**src/rtl/pipe_ctrl_pkg.sv**
```systemverilog
// Shared encodings and shadow-entry types for the pipeline hazard controller.
package pipe_ctrl_pkg;

    // ALU operand source select
    typedef enum logic [1:0] {
        FWD_REG = 2'b00,
        FWD_EX  = 2'b01,
        FWD_MEM = 2'b10,
        FWD_WB  = 2'b11
    } fwd_sel_e;

    // Per-entry control bits travelling alongside the destination tag
    typedef struct packed {
        logic wr_en;
        logic is_load;
    } entry_flags_t;

    localparam int unsigned ENTRY_FLAG_W = 2;
    localparam int unsigned REG_ZERO     = 0;

    // Total shadow-entry width for a given register index width
    function automatic int unsigned entry_width(input int unsigned reg_w);
        return reg_w + ENTRY_FLAG_W;
    endfunction

endpackage

```
**src/rtl/dst_shadow_stage.sv**
```systemverilog
// One shadow-pipeline entry: destination tag plus write/load flags.
// Loads a bubble (no write, not a load, r0) on reset or on request.
module dst_shadow_stage
    import pipe_ctrl_pkg::*;
#(
    parameter int unsigned REG_W = 5
) (
    input  logic                clk,
    input  logic                reset,
    input  logic                insert_bubble,
    input  logic [REG_W-1:0]    next_dst,
    input  entry_flags_t        next_flags,
    output logic [REG_W-1:0]    dst,
    output entry_flags_t        flags
);

    // Advance the entry every cycle, substituting a bubble when requested
    always_ff @(posedge clk) begin
        if (reset || insert_bubble) begin
            dst   <= '0;
            flags <= '0;
        end else begin
            dst   <= next_dst;
            flags <= next_flags;
        end
    end

endmodule

```
**src/rtl/pipeline_hazard_ctrl.sv**
```systemverilog
// Hazard sequencer for the 5-stage pipeline: shadow destination tags for
// EX/MEM/WB, load-use and dependence stalls, branch flush, operand forwarding.
// Optional feature macro: PIPE_FORWARDING_EN (defined: forwarding paths used;
// undefined: any live dependence interlocks until the producer leaves WB).
module pipeline_hazard_ctrl
    import pipe_ctrl_pkg::*;
#(
    parameter int unsigned REG_W       = 5,
    parameter int unsigned FLUSH_DEPTH = 2,
    parameter int unsigned PERF_W      = 16
) (
    input  logic              clk,
    input  logic              reset,
    input  logic              id_valid,
    input  logic [REG_W-1:0]  id_rs,
    input  logic [REG_W-1:0]  id_rt,
    input  logic              id_uses_rs,
    input  logic              id_uses_rt,
    input  logic [REG_W-1:0]  id_dst,
    input  logic              id_wr_en,
    input  logic              id_is_load,
    input  logic              ex_branch_taken,
    output logic              stall_if,
    output logic              bubble_ex,
    output logic              flush_id,
    output logic [1:0]        fwd_a_sel,
    output logic [1:0]        fwd_b_sel,
    output logic [PERF_W-1:0] stall_cnt,
    output logic [PERF_W-1:0] flush_cnt
);

    logic [REG_W-1:0] ex_dst, mem_dst, wb_dst;
    entry_flags_t     ex_flags, mem_flags, wb_flags, id_flags;
    logic             ex_live, mem_live, wb_live;
    logic             a_ex, a_mem, a_wb, b_ex, b_mem, b_wb;
    logic             load_use, stall_req, ex_bubble;
    logic [1:0]       flush_ctr;
    logic             unused_wb_load;

    function automatic logic is_live(input logic [REG_W-1:0] dst, input entry_flags_t f);
        return f.wr_en && (dst != REG_W'(REG_ZERO));
    endfunction

    function automatic logic src_match(input logic valid, input logic used,
                                       input logic [REG_W-1:0] src,
                                       input logic [REG_W-1:0] dst, input logic live);
        return valid && used && (src != REG_W'(REG_ZERO)) && (src == dst) && live;
    endfunction

`ifdef PIPE_FORWARDING_EN
    function automatic fwd_sel_e fwd_pick(input logic ex_hit, input logic mem_hit,
                                          input logic wb_hit);
        if (ex_hit)       return FWD_EX;
        else if (mem_hit) return FWD_MEM;
        else if (wb_hit)  return FWD_WB;
        else              return FWD_REG;
    endfunction
`endif

    assign id_flags       = '{wr_en: id_wr_en, is_load: id_is_load};
    assign ex_bubble      = ~(id_valid & ~stall_if & ~flush_id);
    assign unused_wb_load = wb_flags.is_load;

    dst_shadow_stage #(.REG_W(REG_W)) u_ex (
        .clk(clk), .reset(reset), .insert_bubble(ex_bubble),
        .next_dst(id_dst), .next_flags(id_flags), .dst(ex_dst), .flags(ex_flags)
    );

    dst_shadow_stage #(.REG_W(REG_W)) u_mem (
        .clk(clk), .reset(reset), .insert_bubble(1'b0),
        .next_dst(ex_dst), .next_flags(ex_flags), .dst(mem_dst), .flags(mem_flags)
    );

    dst_shadow_stage #(.REG_W(REG_W)) u_wb (
        .clk(clk), .reset(reset), .insert_bubble(1'b0),
        .next_dst(mem_dst), .next_flags(mem_flags), .dst(wb_dst), .flags(wb_flags)
    );

    // Source-versus-stage dependence detection
    always_comb begin
        ex_live  = is_live(ex_dst, ex_flags);
        mem_live = is_live(mem_dst, mem_flags);
        wb_live  = is_live(wb_dst, wb_flags);
        a_ex     = src_match(id_valid, id_uses_rs, id_rs, ex_dst,  ex_live);
        a_mem    = src_match(id_valid, id_uses_rs, id_rs, mem_dst, mem_live);
        a_wb     = src_match(id_valid, id_uses_rs, id_rs, wb_dst,  wb_live);
        b_ex     = src_match(id_valid, id_uses_rt, id_rt, ex_dst,  ex_live);
        b_mem    = src_match(id_valid, id_uses_rt, id_rt, mem_dst, mem_live);
        b_wb     = src_match(id_valid, id_uses_rt, id_rt, wb_dst,  wb_live);
        load_use = ex_flags.is_load & (a_ex | b_ex);
    end

    // Stall/flush/forward decisions; flush takes priority over stall
    always_comb begin
        fwd_a_sel = FWD_REG;
        fwd_b_sel = FWD_REG;
`ifdef PIPE_FORWARDING_EN
        stall_req = load_use;
        // A loaded value is not ready in EX, so an EX load match never selects EX
        fwd_a_sel = fwd_pick(a_ex & ~ex_flags.is_load, a_mem, a_wb);
        fwd_b_sel = fwd_pick(b_ex & ~ex_flags.is_load, b_mem, b_wb);
`else
        stall_req = load_use | a_ex | a_mem | a_wb | b_ex | b_mem | b_wb;
`endif
        flush_id  = ex_branch_taken | (flush_ctr != '0);
        stall_if  = stall_req & ~flush_id;
        bubble_ex = stall_if | flush_id;
    end

    // Flush down-counter: a taken branch (re)loads the remaining squash cycles
    always_ff @(posedge clk) begin
        if (reset) begin
            flush_ctr <= '0;
        end else if (ex_branch_taken) begin
            flush_ctr <= 2'(FLUSH_DEPTH - 1);
        end else if (flush_ctr != '0) begin
            flush_ctr <= flush_ctr - 2'd1;
        end
    end

    // Saturating performance counters
    always_ff @(posedge clk) begin
        if (reset) begin
            stall_cnt <= '0;
            flush_cnt <= '0;
        end else begin
            if (stall_if && (stall_cnt != '1))
                stall_cnt <= stall_cnt + PERF_W'(1);
            if (ex_branch_taken && (flush_cnt != '1))
                flush_cnt <= flush_cnt + PERF_W'(1);
        end
    end

endmodule

```
**config.mk**
```make
export PLATFORM = ihp-sg13g2
export DESIGN_NAME = pipeline_hazard_ctrl
export DESIGN_NICKNAME = d
export VERILOG_FILES = /design/src/rtl/pipe_ctrl_pkg.sv /design/src/rtl/dst_shadow_stage.sv /design/src/rtl/pipeline_hazard_ctrl.sv
export SDC_FILE = /design/constraint.sdc
export NUM_CORES = 1
export LEC_CHECK = 0
export ABC_AREA = 0
export BUFFER_PORTS_ARGS = -buffer_cell sg13g2_buf_2
export CAP_MARGIN = 40
export CORE_MARGIN = 18
export CORE_UTILIZATION = 40
export CTS_CLUSTER_DIAMETER = 150
export DETAILED_ROUTE_END_ITERATION = 10
export MAX_ROUTING_LAYER = Metal4
export REMOVE_ABC_BUFFERS = 1
export SLEW_MARGIN = 5
export SYNTH_ARGS = -nofsm -noshare
export SYNTH_HDL_FRONTEND = slang
export SYNTH_SLANG_ARGS = --single-unit
```
**constraint.sdc**
```tcl
create_clock -name clk -period 3.3 [get_ports clk]
set_input_delay 0.165 -clock clk [delete_from_list [all_inputs] [get_ports clk]]
set_output_delay 0.165 -clock clk [all_outputs]
set_load 0.02 [all_outputs]
```
==> results_dict.tcl, run 1 <==
set metrics [dict create \
    ir_worst_vdd_mv 1.88 \
    cts_max_path_buffers 2 \
    grt_pass1_vias 2348 \
    grt_pass1_wl_um 14200 \
    dieArea_sq_mm 0.0224 \
    dp_slack_ps 1430 \
    drv_slew 0 \
    start_util_pct 41.7 \
    drive_above_1_share_pct 16.2 \
    gr-total-overflow 0 \
    arrival_ps 1920 \
    hpwlAfterDp_um 7110 \
    drc 0 \
    relSlewSlack_pct 77.5 \
    metal4_usage_pct 0 \
    postCtsSetupBuffers 0 \
    hold_path_class "in -> reg" \
    synth.most_common_cell "dfrbpq_1" \
    vias 2268 \
    crit_buf_inv 0 \
    detail-route-antenna-nets 0 \
    cts_resized 0 \
    synth_area_sq_mm 0.00518 \
    ys_ff_latch 52 \
    min-delay-start "id_dst[0]" \
    power_density_mw_per_mm2 188 \
    grt_setup_unrepaired "false" \
    grtUsagemetal3_pct 8.88 \
    rrSetupSlack_ps 1490 \
    antenna_found_initial 0 \
    path_delay_family "compound AO/OA/AOI/OAI gates" \
    fin_crit_ps 1810 \
    yosysUniqueCellTypes 32 \
    regArea_sq_mm 0.00255 \
    synth_area_leaders "dfrbpq_1, xor2_1, xnor2_1" \
    r2r_cells 7 \
    nets 452 \
    gp_congestion 0.590 \
    status "completed" \
    insertion_delay_ps 240 \
    drv_cap 0 \
    timing.fmax_mhz 554 \
    critPathKind "reg -> reg" \
    cp_max_fo 7 \
    finalWirelength_um 8850 \
    clock-sinks 52 \
    pin_count 62 \
    fin_crit_sh_pct 54.7 \
    synth_top_area_cell "dfrbpq_1" \
    endpoint_kind "flip-flop" \
    diodes 0 \
    crit_start "u_wb.dst[4]" \
    clkTransAtPathRegs_ps 50 \
    hold_path_depth 2 \
    wl_metal4_um 174 \
    busiest_layer "Metal2" \
    ys_seq_area_share_pct 49.2 \
    path_cells "or2_1, a221oi_1, a22oi_1, a221oi_1, or2_2, nor2b_1, mux2_1" \
    tap_cells 0 \
    cts.htree.levels 3 \
    cts_buffers 9 \
    synth_top_area_share_pct 49.2 \
    ys_top_cells_by_count "dfrbpq_1, nor2_1, xor2_1" \
    multiInputGateArea_sq_mm 0.00241 \
    drv_fanout 0 \
    grt_usage_pct 7.80 \
    die_h_um 150 \
    fill_cells 754 \
    syn_avg_cell_area_sq_um 16.6 \
    vias_per_cell 5.26 \
    worst-slew-pin-transition_ps 564 \
    synth_flop_cell "dfrbpq_1" \
    syn_inst 312 \
    power.leakage_nw 406 \
    finClkSkew_ps 9.62 \
    reg2reg_from "u_wb.dst[4]" \
    hold_viol 0 \
    ys_warn_count 1 \
    wl_metal3_um 4000 \
    hold_buffers 0 \
    setup_ws_ps 1490 \
    firstDrtPassIters 4 \
    slowest_stage "a221oi_1" \
    startpoint_type "flip-flop" \
    slowest_delay_ps 510 \
    holdPathEnd "u_ex.dst[0]" \
    fp.dieW_um 150 \
    cp.required_ps 3420 \
    whs_ps 76.3 \
    row_count 29 \
    cts_root_buf "buf_4" \
    cp_common_cell "a221oi_1" \
    routedWlPerCell_um 20.5 \
    setup_viol 0 \
    drt_iter0_drc 102 \
    io_buffers 56 \
    syn_to_final_growth_pct 19.5 \
    gr-usage-metal2_pct 14.2 \
    tritoncts "built" \
    grt_max_degree 9 \
    tns_ps 0 \
    core_sq_mm 0.0124 \
    metal2Wirelength_um 4670 \
    regToRegEndpoint "stall_cnt[4]" \
]
==> cells by family after synthesis <==
| logic type | Yosys count | share of synthesized area (%) |
|---|---|---|
| simple gates | 148 | 26.6 |
| compound gates | 32 | 6.45 |
| mux | 4 | 1.40 |
| xor+xnor | 43 | 12.1 |
| other cells | 2 | 0.280 |
| buf+inv | 31 | 4.03 |
| flops | 52 | 49.2 |
==> cells in the final DEF, fill, tap and decap left out, drive strengths merged <==
cell type and instances:
or2 7, a221oi 6, and4 8, inv 23, nand4 8, buf 73
dfrbpq 52, xor2 25, nand2 20, tiehi 52, nand2b 1, a22oi 2
nor4 9, and2 21, tielo 4, nand3 12, nor2b 15, o21ai 13
a21o 2, xnor2 18, or4 2, and3 3, mux2 4, nor3 11
or3 2, a21oi 9, nor2 29
==> final cells by class <==
cell class	count	share of cell area, %
flip-flops and latches	52	41.2
multi-input cells	227	38.9
repair buffers	64	9.15
tie cells	56	6.57
clock buffers	9	2.11
inverters	19	1.70
clock inverters	4	0.352
==> per-layer routing <==
layer / share of wire (%) / vias up
Metal1: - / 1277
Metal2: 53 / 964
Metal3: 45 / 27
Metal4: 2.0 / 0
Metal5: 0 / -
==> power by group <==
| part | internal, mW | switching (mW) | total (mW) |
|---|---|---|---|
| sequential | 0.856 | 0.00345 | 0.860 |
| combinational | 0.0235 | 0.0366 | 0.0601 |
| clock | 0.104 | 0.137 | 0.242 |
| total | 0.984 | 0.177 | 1.16 |
==> registers in the layout (all words and copies together), names as in the netlist <==
name / cells
flush_cnt: 16
flush_ctr: 2
stall_cnt: 16
u_ex.dst: 5
u_ex.flags: 1
u_mem.dst: 5
u_mem.flags: 1
u_wb.dst: 5
u_wb.flags: 1
==> how the worst max path moves through the flow <==
stage                    to  slack [ps]  cells past startpoint
2_1_floorplan  stall_cnt[4]        1830                      7
3_3_place_gp   stall_cnt[4]        1460                      8
3_5_place_dp   stall_cnt[4]        1430                      8
4_1_cts           bubble_ex        1480                      8
5_1_grt        stall_cnt[4]        1300                      7
6_report       stall_cnt[4]        1490                      7
==> stage by stage <==
step | power (mW) | utilization (%) | area [sq um] | cells
final | 1.16 | 49.8 | 6180 | 431
after floorplan | 0.903 | - | 5460 | 354
after global placement | 0.931 | 48.6 | 6030 | 418
after CTS | 1.17 | 49.8 | 6180 | 431
after global routing | 1.20 | 49.8 | 6180 | 431
after detailed placement | 0.932 | 48.6 | 6030 | 418
==> worst register-to-register path: stages, from the launching register on <==
cell and delay, ps:
dfrbpq_1 210, or2_1 120, a221oi_1 170, a22oi_1 150, a221oi_1 510, or2_2 240
nor2b_1 120, mux2_1 170
No activity file was read; power rests on OpenSTA's default activity.
==> inputs of run 2 (changes only) <==
==> constraint.sdc (replaced) <==
create_clock -name clk -period 1.6 [get_ports clk]
set_input_delay 0.08 -clock clk [delete_from_list [all_inputs] [get_ports clk]]
set_output_delay 0.08 -clock clk [all_outputs]
set_load 0.02 [all_outputs]
==> results_dict.tcl, run 2 (synthesis gave the netlist of run 1 again) <==
set metrics [dict create \
    gp_congestion 0.595 \
    path_delay_family "compound AO/OA/AOI/OAI gates" \
    ir_worst_vdd_mv 3.25 \
    cts.htree.levels 3 \
    fp.dieW_um 150 \
    timing.fmax_mhz 662 \
    top_regs "flush_cnt: 16 flops, stall_cnt: 16 flops" \
    syn_to_final_growth_pct 23.7 \
    placed_cell_area_sq_mm 0.00608 \
    crit_start "u_wb.dst[0]" \
    firstDrtPassIters 4 \
    clkTransAtPathRegs_ps 50 \
    vias 2330 \
    cts_root_buf "buf_4" \
    drc 0 \
    drv_slew 0 \
    cts_max_path_buffers 2 \
    metal2Wirelength_um 5110 \
    final_cells 446 \
    rrSetupSlack_ps 160 \
    grt_usage_pct 8.08 \
    wl_metal4_um 119 \
    startpoint_type "flip-flop" \
    crit_buf_inv 2 \
    dpl.cell_count 425 \
    insertion_delay_ps 240 \
    critPathKind "reg -> out" \
    cp.required_ps 1520 \
    power.switching_uw 368 \
    start_util_pct 41.7 \
    grt_max_degree 9 \
    clock-sinks 52 \
    slowest_stage "dfrbpq_2" \
    pwr-share-seq_pct 73.7 \
    power.leakage_nw 397 \
    grt_setup_unrepaired "false" \
    swShare_pct 15.3 \
    drv_cap 0 \
    power_density_mw_per_mm2 376 \
    hpwlAfterDp_um 7390 \
    io_buffers 56 \
    tap_cells 0 \
    cts_buffers 9 \
    cp_max_fo 8 \
    tritoncts "built" \
    crit_end "bubble_ex" \
    tns_ps 0 \
    drv_fanout 0 \
    setup_viol 0 \
    status "completed" \
    nets 467 \
    fin_area_sq_mm 0.00640 \
    routedWlPerCell_um 20.8 \
    arrival_ps 1430 \
    wl_metal3_um 4040 \
    p_comb_share_pct 5.7 \
    r2r_cells 7 \
    gr-total-overflow 0 \
    finClkSkew_ps 7.80 \
    dieArea_sq_mm 0.0224 \
    die_h_um 150 \
    diodes 0 \
    final_common_cell "buf_2" \
    regToRegEndpoint "u_ex.dst[4]" \
    mostFrequentLayoutCells "buf_2, tiehi, dfrbpq_1, nor2_1, xor2_1" \
    grt_pass1_vias 2406 \
    vias_per_cell 5.22 \
    worst-slew-pin-transition_ps 266 \
    fin_crit_ps 1510 \
    core_sq_mm 0.0124 \
    detail-route-antenna-nets 0 \
    endpoint_kind "output port" \
    drive_above_1_share_pct 17.5 \
    slowest_delay_ps 210 \
    p_clk_share_pct 20.6 \
    reg2reg_from "u_wb.dst[0]" \
    fin_crit_sh_pct 94.4 \
    intPower_mw 2.04 \
    critical_path_depth 8 \
    pin_count 62 \
    row_count 29 \
    drt_iter0_drc 164 \
    relSlewSlack_pct 89.4 \
    grt_pass1_wl_um 14700 \
    path_cells "nor4_2, a221oi_1, a22oi_1, a21o_1, and2_2, buf_8, nand2_1, buf_2" \
    antenna_found_initial 0 \
    finalWirelength_um 9270 \
    hold_viol 0 \
    hold_path_class "in -> reg" \
]
run 2: cell types whose count changed in the layout (fill, tap and decap cells not counted), sizes merged:
cell | previous run | this run
dlygate4sd3 | 0 | 7
buf | 73 | 81
run 2: layer usage:
layer	vias to the layer above	global-route usage, %	share of wire [%]
Metal1	1302	-	-
Metal2	998	14.9	55
Metal3	30	9.07	44
Metal4	0	0	1.3
Metal5	-	-	0
run 2: cell type report:
| type | instances | area (sq um) |
|---|---|---|
| fillers | 751 | 6010 |
| flip-flops and latches | 52 | 2550 |
| multi-input cells | 227 | 2430 |
| repair buffers | 79 | 757 |
| tie cells | 56 | 406 |
| clock buffers | 9 | 131 |
| inverters | 19 | 105 |
| clock inverters | 4 | 21.8 |
run 2: worst min path at each step:
stage,start,end,slack [ps],cells past startpoint
after floorplan,reset,flush_cnt[15],130,1
after global placement,id_dst[0],u_ex.dst[0],230,2
after detailed placement,id_dst[0],u_ex.dst[0],230,2
after CTS,ex_branch_taken,flush_ctr[1],8,2
after global routing,ex_branch_taken,flush_ctr[1],7,2
final,ex_branch_taken,flush_ctr[1],20,2
run 2: worst register-to-register path, delay by kind of cell (launching register included):
| family | cells | stage delay [ps] |
|---|---|---|
| AND/OR/NAND/NOR | 4 | 660 |
| AO/OA/AOI/OAI | 3 | 450 |
| flip-flops | 1 | 210 |
run 2: power by group through the flow:
stage	sequential, mW	clock (mW)	combinational, mW
final	1.77	0.497	0.137
after global routing	1.77	0.574	0.154
after CTS	1.77	0.525	0.136
after detailed placement	1.80	0	0.125
after global placement	1.80	0	0.123
after floorplan	1.80	0	0.0633
run 2: stage by stage:
stage | util [%] | hold WS, ps | setup WS [ps] | total power, mW
after floorplan | - | 133 | 129 | 1.86
after global placement | 49.0 | 231 | 146 | 1.92
after detailed placement | 49.0 | 232 | 105 | 1.92
after CTS | 51.3 | 7.51 | 41.7 | 2.43
after global routing | 51.6 | 7.27 | 11.6 | 2.50
final | 51.6 | 21.3 | 89.6 | 2.41
run 2: what timing repair did:
action                                 CTS  global route
setup endpoints to repair                1            10
hold buffers                             7             0
setup buffers                            0             1
pin swaps                                0             7
endpoints found under the hold margin    7             0
resized for setup                        2             7
==> inputs of run 3 (changes only) <==
--- a/config.mk
+++ b/config.mk
@@ -6,12 +6,12 @@
 export NUM_CORES = 1
 export LEC_CHECK = 0
 export ABC_AREA = 0
-export BUFFER_PORTS_ARGS = -buffer_cell sg13g2_buf_2
 export CAP_MARGIN = 40
 export CORE_MARGIN = 18
 export CORE_UTILIZATION = 40
 export CTS_CLUSTER_DIAMETER = 150
 export DETAILED_ROUTE_END_ITERATION = 10
+export DONT_BUFFER_PORTS = 1
 export MAX_ROUTING_LAYER = Metal4
 export REMOVE_ABC_BUFFERS = 1
 export SLEW_MARGIN = 5
==> results_dict.tcl, run 3 (synthesis gave the netlist of run 1 again) <==
set metrics [dict create \
    drv_cap 0 \
    min-delay-start "reset" \
    grt_pass1_vias 2232 \
    cts_max_path_buffers 2 \
    multiInputGateArea_sq_mm 0.00245 \
    firstDrtPassIters 4 \
    worst-slew-pin-transition_ps 282 \
    start_util_pct 41.7 \
    cts_buffers 9 \
    fill_cells 737 \
    r2r_cells 8 \
    dieArea_sq_mm 0.0224 \
    top_regs "flush_cnt: 16 flops, stall_cnt: 16 flops" \
    vias_per_cell 5.38 \
    die_h_um 150 \
    finClkSkew_ps 4.81 \
    relSlewSlack_pct 88.8 \
    row_count 29 \
    endpoint_kind "flip-flop" \
    tap_cells 0 \
    cp_max_fo 6 \
    drc 0 \
    finalWirelength_um 9630 \
    status "completed" \
    regToRegEndpoint "stall_cnt[3]" \
    drt_iter0_drc 144 \
    syn_to_final_growth_pct 18.5 \
    clock-sinks 52 \
    diodes 0 \
    core_sq_mm 0.0124 \
    setup_viol 0 \
    fin_crit_sh_pct 92.6 \
    holdPathEnd "stall_cnt[7]" \
    gr-total-overflow 0 \
    hpwlAfterDp_um 7170 \
    pin_count 62 \
    fin_area_sq_mm 0.00614 \
    mostFrequentLayoutCells "tiehi, dfrbpq_1, buf_1, nor2_1, xor2_1" \
    drv_slew 0 \
    dpl.cell_count 385 \
    cp.required_ps 1710 \
    drv_fanout 0 \
    vias 2238 \
    tritoncts "built" \
    whs_ps 17.4 \
    antenna_found_initial 0 \
    cts.htree.levels 3 \
    fin_crit_ps 1480 \
    hold_path_depth 2 \
    final_cells 416 \
    hold_viol 0 \
    power_density_mw_per_mm2 390 \
    grt_pass1_wl_um 14800 \
    startpoint_type "flip-flop" \
    regArea_sq_mm 0.00256 \
    power.leakage_nw 414 \
    hold_path_class "in -> reg" \
    rrSetupSlack_ps 120 \
    routedWlPerCell_um 23.1 \
    grt_usage_pct 8.23 \
    ir_worst_vdd_mv 4.33 \
    fp.dieW_um 150 \
    tns_ps 0 \
    final_common_cell "tiehi" \
    insertion_delay_ps 240 \
    nets 437 \
    drive_above_1_share_pct 6.25 \
    reg2reg_from "u_wb.dst[1]" \
    critPathKind "reg -> reg" \
    clkTransAtPathRegs_ps 50 \
    placed_cell_area_sq_mm 0.00569 \
    report.power.total_mw 2.39 \
    cts_root_buf "buf_4" \
    gp_congestion 0.601 \
    detail-route-antenna-nets 0 \
    io_buffers 0 \
    arrival_ps 1600 \
    grt_max_degree 38 \
    timing.fmax_mhz 675 \
]
## run 3: cell types whose count changed in the layout (fill, tap and decap cells not counted), moves of 2 or more
cell / change
buf_1: +23
buf_2: -57
dfrbpq_1: -2
dfrbpq_2: +2
dlygate4sd3_1: +4
## run 3: worst max-delay path by stage
stage	startpoint	end	slack [ps]	cells past startpoint
floorplan	u_ex.dst[4]	stall_cnt[4]	130	7
global placement	u_wb.dst[1]	stall_cnt[11]	150	9
detailed placement	u_wb.dst[1]	u_ex.dst[0]	100	7
CTS	u_wb.dst[1]	bubble_ex	1	7
global route	u_wb.dst[4]	stall_cnt[13]	-0.5	8
finish	u_wb.dst[1]	stall_cnt[3]	120	8
## run 3: layout make-up
type	count	share of cell area, %
flip-flops and latches	52	41.7
multi-input cells	227	40.0
repair buffers	49	7.54
tie cells	56	6.62
clock buffers	9	2.13
inverters	19	1.71
clock inverters	4	0.355
## run 3: power breakdown
group	internal (mW)	switching (mW)
registers	1.77	0.00599
logic	0.0475	0.0664
clock network	0.215	0.293
total	2.03	0.365
## run 3: layer usage
layer   global-route usage, %  wire [um]  vias up
Metal1                      -          -     1251
Metal2                   14.8       5190      967
Metal3                   9.48       4340       20
Metal4                 0.0414         91        0
Metal5                      -          0        -
## run 3: per-stage QoR
step                utilization [%]  worst slack, ps
floorplan                         -              129
global placement               45.8              150
detailed placement             45.8              103
CTS                            48.5             1.32
global route                   49.4           -0.504
finish                         49.4              118
## run 3: worst max-delay path, cell delays in order (launching register included)
cell and delay [ps]:
dfrbpq_1 230, nor4_2 70, a221oi_1 200, a22oi_1 140, a221oi_1 240, buf_1 200
o21ai_1 100, xor2_1 110, nor2_1 70
## run 3: what timing repair did
item,CTS,global route
resized for setup,0,12
endpoints found under the setup margin,0,17
hold endpoints to repair,44,0
setup buffers,0,1
hold buffers,11,0
